## config.mk

```make
export PLATFORM = asap7
export DESIGN_NAME = seven_seg_scan_ctrl
export DESIGN_NICKNAME = d
export VERILOG_FILES = /design/src/rtl/seven_seg_scan_ctrl.sv
export SDC_FILE = /design/constraint.sdc
export NUM_CORES = 1
export LEC_CHECK = 0
export BUFFER_PORTS_ARGS = -buffer_cell BUFx2_ASAP7_75t_R
export CAP_MARGIN = 40
export CORE_MARGIN = 1.5
export CORE_UTILIZATION = 33
export CORNER = BC
export DETAILED_ROUTE_END_ITERATION = 8
export PLACE_DENSITY = 0.6
export SLEW_MARGIN = 5
export SYNTH_ARGS = -nofsm -noshare
export SYNTH_HDL_FRONTEND = slang
export SYNTH_SLANG_ARGS = --single-unit
export TNS_END_PERCENT = 10
```

## constraint.sdc

```tcl
# times in ps, capacitances in fF
create_clock -name clk -period 400 [get_ports clk]
set_clock_uncertainty 20 [all_clocks]
set_input_delay 20 -clock clk [delete_from_list [all_inputs] [get_ports clk]]
set_output_delay 20 -clock clk [all_outputs]
set_load 10 [all_outputs]
```

## src/rtl/seven_seg_scan_ctrl.sv

```systemverilog
// ---------------------------------------------------------------------------
// seven_seg_scan_ctrl
//
// Time-multiplexes one BCD-to-7-segment decoder/driver across DIGITS
// common-anode positions. A double-buffered frame (pending/active) is scanned
// digit by digit. Each digit is preceded by a blanked gap so the old segment
// pattern cannot ghost onto the next digit. Lamp test and leading-zero
// blanking are also handled here.
//
// Ports:
//   clk        system clock, rising edge
//   rst        synchronous reset, active-high
//   enable     scan enable; 0 forces IDLE
//   lzb_en     leading-zero blanking enable
//   wr_en      one-cycle strobe: capture wr_data into the pending frame
//   wr_data    BCD frame, digit i at [4i+3:4i]
//   lt_req     one-cycle strobe: request one lamp-test phase
//   seg_data   driver inbus
//   seg_le     driver latch enable (0 = transparent)
//   seg_lt     driver lamp test (0 = lamp test)
//   seg_bl     driver blanking (0 = blank)
//   digit_sel  one-hot digit enable, active-high
//   frame_done one-cycle pulse at the end of the last digit's dwell
// ---------------------------------------------------------------------------
module seven_seg_scan_ctrl #(
   parameter int DIGITS    = 4,
   parameter int DWELL     = 1000,
   parameter int GAP       = 16,
   parameter int LT_CYCLES = 50000
) (
   input  logic                  clk,
   input  logic                  rst,
   input  logic                  enable,
   input  logic                  lzb_en,
   input  logic                  wr_en,
   input  logic [4*DIGITS-1:0]   wr_data,
   input  logic                  lt_req,
   output logic [3:0]            seg_data,
   output logic                  seg_le,
   output logic                  seg_lt,
   output logic                  seg_bl,
   output logic [DIGITS-1:0]     digit_sel,
   output logic                  frame_done
);

   localparam int MAX_DG = (DWELL > GAP) ? DWELL : GAP;
   localparam int MAXC   = (MAX_DG > LT_CYCLES) ? MAX_DG : LT_CYCLES;
   localparam int CW     = (MAXC > 1) ? $clog2(MAXC) : 1;
   localparam int IW     = $clog2(DIGITS);

   localparam logic [CW-1:0] GAP_LAST   = CW'(GAP - 1);
   localparam logic [CW-1:0] DWELL_LAST = CW'(DWELL - 1);
   localparam logic [CW-1:0] LT_LAST    = CW'(LT_CYCLES - 1);
   localparam logic [IW-1:0] IDX_LAST   = IW'(DIGITS - 1);

   typedef enum logic [1:0] {
      ST_IDLE,
      ST_GAP,
      ST_SHOW,
      ST_LAMP
   } state_t;

   state_t                   state_reg, state_next;
   logic [IW-1:0]            idx_reg, idx_next;
   logic [CW-1:0]            cnt_reg, cnt_next;
   logic [DIGITS-1:0][3:0]   active_reg, active_next;
   logic [DIGITS-1:0][3:0]   pend_reg, pend_next;
   logic                     pend_flag_reg, pend_flag_next;
   logic                     lt_flag_reg, lt_flag_next;

   logic [3:0]               seg_data_reg, seg_data_next;
   logic                     seg_le_reg, seg_le_next;
   logic                     seg_lt_reg, seg_lt_next;
   logic                     seg_bl_reg, seg_bl_next;
   logic [DIGITS-1:0]        digit_sel_reg, digit_sel_next;
   logic                     frame_done_reg, frame_done_next;

   logic                     commit;
   logic                     frame_end;
   logic [DIGITS-1:0]        digit_zero;
   logic                     lzb_hit;
   logic                     show_lit;

   // -----------------------------------------------------------------------
   // Scan sequencing, frame buffering and sticky request flags
   // -----------------------------------------------------------------------
   always_comb begin
      state_next     = state_reg;
      idx_next       = idx_reg;
      cnt_next       = cnt_reg;
      active_next    = active_reg;
      pend_next      = pend_reg;
      pend_flag_next = pend_flag_reg;
      lt_flag_next   = lt_flag_reg;
      commit         = 1'b0;
      frame_end      = 1'b0;

      if (!enable) begin
         state_next = ST_IDLE;
         cnt_next   = '0;
      end else begin
         case (state_reg)
            ST_IDLE: begin
               commit     = 1'b1;
               idx_next   = '0;
               cnt_next   = '0;
               state_next = ST_GAP;
            end
            ST_GAP: begin
               if (cnt_reg == GAP_LAST) begin
                  cnt_next   = '0;
                  state_next = ST_SHOW;
               end else begin
                  cnt_next = cnt_reg + 1'b1;
               end
            end
            ST_SHOW: begin
               if (cnt_reg == DWELL_LAST) begin
                  cnt_next = '0;
                  if (idx_reg != IDX_LAST) begin
                     idx_next   = idx_reg + 1'b1;
                     state_next = ST_GAP;
                  end else begin
                     frame_end = 1'b1;
                     commit    = 1'b1;
                     idx_next  = '0;
                     if (lt_flag_reg) begin
                        lt_flag_next = 1'b0;
                        state_next   = ST_LAMP;
                     end else begin
                        state_next = ST_GAP;
                     end
                  end
               end else begin
                  cnt_next = cnt_reg + 1'b1;
               end
            end
            ST_LAMP: begin
               if (cnt_reg == LT_LAST) begin
                  cnt_next   = '0;
                  idx_next   = '0;
                  state_next = ST_GAP;
               end else begin
                  cnt_next = cnt_reg + 1'b1;
               end
            end
            default: begin
               state_next = ST_IDLE;
               cnt_next   = '0;
            end
         endcase
      end

      // Commit reads the pending buffer as it was before this cycle's write,
      // so a write landing on a commit cycle stays pending for the next one.
      if (commit && pend_flag_reg) begin
         active_next    = pend_reg;
         pend_flag_next = 1'b0;
      end
      if (wr_en) begin
         pend_next      = wr_data;
         pend_flag_next = 1'b1;
      end
      // A request arriving on the clearing cycle is kept for the next frame.
      if (lt_req) begin
         lt_flag_next = 1'b1;
      end
   end

   // -----------------------------------------------------------------------
   // Leading-zero detection on the frame that will be displayed
   // -----------------------------------------------------------------------
   for (genvar gi = 0; gi < DIGITS; gi++) begin : g_zero
      assign digit_zero[gi] = (active_next[gi] == 4'd0);
   end

   // A digit is a leading zero when it and every more-significant digit are
   // zero; digit 0 is never suppressed so an all-zero frame still shows "0".
   always_comb begin
      lzb_hit = lzb_en && (idx_next != '0);
      for (int i = 0; i < DIGITS; i++) begin
         if ((i >= int'(idx_next)) && !digit_zero[i]) begin
            lzb_hit = 1'b0;
         end
      end
      show_lit = (active_next[idx_next] <= 4'd9) && !lzb_hit;
   end

   // -----------------------------------------------------------------------
   // Output decode from the next state, so outputs register alongside it
   // -----------------------------------------------------------------------
   always_comb begin
      seg_data_next   = seg_data_reg;
      seg_le_next     = 1'b1;
      seg_lt_next     = 1'b1;
      seg_bl_next     = 1'b0;
      digit_sel_next  = '0;
      frame_done_next = frame_end;

      case (state_next)
         ST_GAP: begin
            seg_le_next   = 1'b0;
            seg_data_next = active_next[idx_next];
         end
         ST_SHOW: begin
            seg_le_next    = 1'b0;
            seg_bl_next    = show_lit;
            digit_sel_next = DIGITS'(1) << idx_next;
         end
         ST_LAMP: begin
            seg_le_next    = 1'b0;
            seg_lt_next    = 1'b0;
            seg_bl_next    = 1'b1;
            digit_sel_next = '1;
         end
         default: begin
            seg_le_next = 1'b1;
         end
      endcase
   end

   // -----------------------------------------------------------------------
   // Registers
   // -----------------------------------------------------------------------
   always_ff @(posedge clk) begin
      if (rst) begin
         state_reg      <= ST_IDLE;
         idx_reg        <= '0;
         cnt_reg        <= '0;
         active_reg     <= '0;
         pend_reg       <= '0;
         pend_flag_reg  <= 1'b0;
         lt_flag_reg    <= 1'b0;
         seg_data_reg   <= 4'd0;
         seg_le_reg     <= 1'b1;
         seg_lt_reg     <= 1'b1;
         seg_bl_reg     <= 1'b0;
         digit_sel_reg  <= '0;
         frame_done_reg <= 1'b0;
      end else begin
         state_reg      <= state_next;
         idx_reg        <= idx_next;
         cnt_reg        <= cnt_next;
         active_reg     <= active_next;
         pend_reg       <= pend_next;
         pend_flag_reg  <= pend_flag_next;
         lt_flag_reg    <= lt_flag_next;
         seg_data_reg   <= seg_data_next;
         seg_le_reg     <= seg_le_next;
         seg_lt_reg     <= seg_lt_next;
         seg_bl_reg     <= seg_bl_next;
         digit_sel_reg  <= digit_sel_next;
         frame_done_reg <= frame_done_next;
      end
   end

   assign seg_data   = seg_data_reg;
   assign seg_le     = seg_le_reg;
   assign seg_lt     = seg_lt_reg;
   assign seg_bl     = seg_bl_reg;
   assign digit_sel  = digit_sel_reg;
   assign frame_done = frame_done_reg;

endmodule

```

==> impl_metrics.json, run 1 <==
{
  "outcome": "finished, final reports clean",
  "die_area_um2": 227,
  "crit_path_start_kind": "register",
  "max-vdd-ir-drop_v": 0.00222,
  "synth_warnings": 1,
  "critPathKind": "reg -> reg",
  "dp_cells": 465,
  "cpMaxStageDelayCell": "DFFHQNx1",
  "power_uw": 574,
  "multi_input_area_um2": 25.8,
  "cts_buffers": 9,
  "port-buffer-count": 33,
  "layout-drive-gt1-share_pct": 41.9,
  "cts_setup_buffers": 0,
  "cp.required_ps": 420,
  "timing.hold.ws_ps": 1.66,
  "start_util_pct": 33.6,
  "n_fill_cell": 697,
  "num_rows": 44,
  "die_w_um": 15.1,
  "grt_usage_pct": 5.02,
  "post-route-min-period_ps": 320,
  "htreeDepth": 3,
  "crit_fanout": 14,
  "drc_errors": 0,
  "max_stage_delay_ps": 50,
  "cts_tree": "done",
  "avgRoutedWirePerCell_um": 1.71,
  "max_freq_ghz": 3.12,
  "seqCellArea_um2": 19.2,
  "antenna_cells": 0,
  "hold_start": "lzb_en",
  "vias_per_cell": 6.46,
  "ctsLongestPathBuffers": 2,
  "relSlewSlack_pct": 72.9,
  "place_ws_ps": 87.6,
  "area_growth_pct": 21.0,
  "num_vias": 3483,
  "syn_area_um2": 48.1,
  "grt_max_degree": 34,
  "worst_slack_ps": 80.0,
  "dp_hpwl_um": 659,
  "rsz0062_at_grt": "false",
  "wirelength_um": 924,
  "cts_resized": 0,
  "max-cap-violations": 0,
  "core_um2": 143,
  "crit_arrival_ps": 340,
  "synth.avg_cell_area_um2": 0.133,
  "synth_seq_cells": 66,
  "pwr_density_cell_nw_per_um2": 9870,
  "hp-class": "in -> reg",
  "antenna_left": 0,
  "path_cells": "AND4x1 -> AND5x1 -> AO31x2 -> NAND2x1 -> AO21x1 -> OR3x1 -> OA211x2 -> AOI211x1 -> BUFx2",
  "gr-total-overflow": 0,
  "stdcell_count": 539,
  "clk_latency_ps": 47,
  "gp_congestion": 0.542,
  "grt_pass1_wl_um": 1500,
  "drt-pass1-iter-count": 4,
  "clkSlewWorstSetupHoldPaths_ps": 18,
  "ys_async_sr_fraction_pct": 0,
  "yosysUniqueCellTypes": 34,
  "synthCells": 361,
  "setup_violations": 0,
  "leakagePower_uw": 0.0361,
  "cts_sinks": 66,
  "die_y_um": 15.1,
  "critPathLaunch": "cnt_reg[13]$_SDFF_PP0_",
  "synth_nets": 383,
  "hold_viol_final": 0,
  "r2r_start": "cnt_reg[13]$_SDFF_PP0_",
  "root_buffer": "BUFx4",
  "slew_viol_final": 0,
  "final_nets": 468,
  "fin_tns_setup_ps": 0,
  "grt_pass1_vias": 3247,
  "synth_ff_type": "DFFHQNx1",
  "cp-end-kind": "register",
  "drt_iter0_markers": 118,
  "tightest_slew_ps": 86.9,
  "fin_crit_sh_pct": 80.0,
  "hold_buffers": 58,
  "ys_seq_area_share_pct": 40.0,
  "io_pins": 34
}
## layout by cell type, fill, tap and decap left out, drive strengths merged, types with 2 or more instances in the layout
cell type	count
AND3	31
AND5	6
OA21	9
NAND2	46
NAND3	5
NOR3	3
OR3	17
NOR2	14
XOR2	2
OA31	2
AO21	13
DFFHQN	66
OR2	8
AND2	16
OR4	9
AO33	2
OA211	32
AOI211	7
OAI21	5
BUF	106
AO221	2
INV	34
AO31	4
AND4	7
## stage by stage
stage	cell area (um^2)	util, %
after floorplan	48.1	-
after global placement	51.4	35.9
after detailed placement	51.7	36.1
after CTS	58.1	40.6
after global routing	58.1	40.6
final	58.1	40.6
## routing by layer
layer / up-vias / track usage (%) / wire, um
M7: - / 0 / 0
M6: 0 / 0 / 0
M5: 0 / 1.81 / 26
M4: 24 / 1.85 / 77
M3: 152 / 8.84 / 408
M2: 1853 / 12.1 / 411
M1: 1454 / - / -
## where the power goes
group	switching (uW)	internal [uW]
logic	33.6	40.0
registers	8.63	259
clock network	101	132
## final timing paths
kind,endpoint,slack [ps],depth (start not counted)
min,seg_bl$_SDFF_PP0_,2,4
min reg2reg,active_reg[3]$_SDFF_PP0_,21,1
max,seg_data[0]$_SDFFE_PP0P_,80,9
max reg2reg,seg_data[0]$_SDFFE_PP0P_,80,9
## cell type report
class,instances,area share [%]
Timing Repair Buffer,93,12.0
Multi-Input combinational cell,245,44.3
Tap cell,88,4.41
Clock inverter,3,0.502
Inverter,31,2.33
Sequential cell,66,33.1
Clock buffer,13,3.34
## worst max-delay path: cells and delay by family (launching register included)
kind / cells / cell delay (ps)
compound gates: 4 / 93
buf+inv: 1 / 16
flops: 1 / 50
simple gates: 4 / 130
## cells by family after synthesis
logic type / synth area share, %
DFF: 40.0
xor gates and xnor gates: 0.667
and+or+nand+nor: 32.0
AOI/OAI and AO/OA: 21.0
buffers and inverters: 6.34
## synth_stat cells, drive strengths merged (3+ instances only)
| master | instances | area share [%] |
|---|---|---|
| DFFHQN | 66 | 40 |
| NAND2 | 46 | 8.4 |
| OA211 | 32 | 7.8 |
| AND3 | 31 | 5.6 |
| INV | 31 | 2.8 |
| BUF | 19 | 3.5 |
| OR3 | 17 | 3.2 |
| AND2 | 16 | 2.9 |
| NOR2 | 14 | 2.5 |
| AO21 | 13 | 2.4 |
| OA21 | 9 | 1.9 |
| OR4 | 9 | 1.9 |
| OR2 | 8 | 1.5 |
| AND4 | 7 | 1.5 |
| AOI211 | 7 | 2.5 |
| AND5 | 6 | 1.5 |
| NAND3 | 5 | 1.7 |
| OAI21 | 5 | 1.2 |
| AO31 | 4 | 1.9 |
| NOR3 | 3 | 1.0 |
(Power assumes the default switching activity.)
==> run 2, diff against run 1 <==
--- a/config.mk
+++ b/config.mk
@@ -11,7 +11,7 @@
 export CORE_UTILIZATION = 33
 export CORNER = BC
 export DETAILED_ROUTE_END_ITERATION = 8
-export PLACE_DENSITY = 0.6
+export PLACE_DENSITY = 0.62
 export SLEW_MARGIN = 5
 export SYNTH_ARGS = -nofsm -noshare
 export SYNTH_HDL_FRONTEND = slang
==> constraint.sdc (replaced) <==
# times in ps, capacitances in fF
create_clock -name clk -period 260 [get_ports clk]
set_clock_uncertainty 20 [all_clocks]
set_input_delay 13 -clock clk [delete_from_list [all_inputs] [get_ports clk]]
set_output_delay 13 -clock clk [all_outputs]
set_load 10 [all_outputs]
==> run 2 against run 1 <==
- the run now ends with setup timing unresolved
- cell count is 19% higher
- design area rose by 15%
- routed wire length increased by 11%
- clock power grew 59%
- total power is 59% higher
- critical path type unchanged
- critical endpoint is now seg_data[1]$_SDFFE_PP0P_
- largest cell class unchanged
==> impl_metrics.json, run 2 (synthesis gave the netlist of run 1 again) <==
{
  "gr-total-overflow": 0,
  "slew_viol_final": 0,
  "worst_slack_ps": -8.08,
  "violations": "setup timing",
  "cts_buffers": 9,
  "cts_tree": "done",
  "vias_per_cell": 6.08,
  "antenna_left": 0,
  "grt_usage_pct": 5.75,
  "post-route-min-period_ps": 268,
  "fin_tns_setup_ps": -31.9,
  "pwr_density_cell_nw_per_um2": 13600,
  "grt_pass1_wl_um": 1700,
  "final_nets": 568,
  "outcome": "finished, violations left",
  "cp.required_ps": 287,
  "start_util_pct": 33.6,
  "hp-class": "in -> reg",
  "fin_crit_sh_pct": 103,
  "htreeDepth": 3,
  "io_pins": 34,
  "leakagePower_uw": 0.0477,
  "critPathKind": "reg -> reg",
  "antenna_cells": 0,
  "max-vdd-ir-drop_v": 0.00362,
  "ctsLongestPathBuffers": 2,
  "setup_violations": 5,
  "grt_pass1_vias": 3779,
  "rsz0062_at_grt": "true",
  "num_vias": 3884,
  "drt_iter0_markers": 108,
  "die_y_um": 15.1,
  "m3_length_um": 478,
  "layout-drive-gt1-share_pct": 54.3,
  "die_w_um": 15.1,
  "clk_latency_ps": 48,
  "tightest_slew_ps": 77.3,
  "drt-pass1-iter-count": 3,
  "max_freq_ghz": 3.73,
  "gp_congestion": 0.546,
  "wirelength_um": 1020,
  "final_util_pct": 46.9,
  "area_growth_pct": 39.5,
  "clkSlewWorstSetupHoldPaths_ps": 18,
  "die_area_um2": 227,
  "cp-end-kind": "register",
  "port-buffer-count": 33,
  "wl_m2_um": 444,
  "root_buffer": "BUFx4",
  "layout.cells.most_common": "BUFx2",
  "dp_hpwl_um": 737,
  "crit_fanout": 8,
  "relSlewSlack_pct": 75.9,
  "cts_sinks": 66,
  "grt_max_degree": 34,
  "crit_arrival_ps": 295,
  "drc_errors": 0,
  "avgRoutedWirePerCell_um": 1.60,
  "rrSetupSlack_ps": -8,
  "core_um2": 143,
  "max-cap-violations": 0,
  "crit_path_start_kind": "register",
  "hold_viol_final": 0,
  "num_rows": 44,
  "wl_m4_um": 64,
  "final_cell_mix": "124 x BUFx2, 68 x BUFx3, 64 x DFFHQNx1"
}
[run 2: changes by cell type in the layout (fill, tap and decap cells not counted), sizes merged]
cell and delta:
CKINVDC +1, BUF +99
[run 2: critical path, stage by stage (launching register included)]
cell and delay (ps):
DFFHQNx1 48, OR4x1 30, OR4x1 28, OA211x2 26
AO21x2 27, OR4x1 30, AO31x2 17, AO21x1 15
OA211x2 25
[run 2: through the flow]
step	total power, uW	cell area, um^2	cells	hold WS (ps)	setup WS (ps)
2_1_floorplan	502	48.3	361	-1.41	-28.3
3_3_place_gp	523	57.1	526	12.6	-9.67
3_5_place_dp	524	57.1	526	12.9	-11.1
4_1_cts	917	67.0	639	0.307	-7.03
5_1_grt	935	67.0	639	1.21	-14.9
6_report	913	67.0	639	1.62	-8.08
[run 2: timing repair]
item | CTS | global route
pin swaps | 14 | 12
setup buffers | 6 | 0
setup endpoints to repair | 7 | 12
hold buffers | 91 | 0
endpoints found under the hold margin | 35 | 0
resized for setup | 3 | 2
[run 2: path summary, 6_finish.rpt]
| path | startpoint | endpoint | depth (start not counted) |
|---|---|---|---|
| worst max-delay path | cnt_reg[6]$_SDFF_PP0_ | seg_data[1]$_SDFFE_PP0P_ | 8 |
| worst max register to register | cnt_reg[6]$_SDFF_PP0_ | seg_data[1]$_SDFFE_PP0P_ | 8 |
| worst min-delay path | enable | seg_le$_SDFF_PP1_ | 5 |
| worst min register to register | seg_data[3]$_SDFFE_PP0P_ | seg_data[3]$_SDFFE_PP0P_ | 2 |
[run 2: layout make-up]
class	instances	area [um^2]
fillers	728	76.0
multi-input cells	245	26.2
flip-flops and latches	66	19.3
repair buffers	193	15.1
well taps	88	2.57
clock buffers	12	1.91
inverters	31	1.36
clock inverters	4	0.627
[run 2: power by group]
| group | total [uW] | internal [uW] | leakage (uW) | switching (uW) |
|---|---|---|---|---|
| registers | 411 | 398 | 0.0108 | 12.9 |
| clock network | 371 | 206 | 0.00202 | 165 |
| logic | 130 | 73.8 | 0.0349 | 56.6 |
[run 2: per-layer routing]
metal,up-vias,track usage (%),share of wire [%]
M7,-,0,0
M3,135,10.9,47
M6,0,0,0
M5,0,2.39,3.4
M2,2076,13.1,43
M4,19,1.56,6.3
M1,1654,-,-
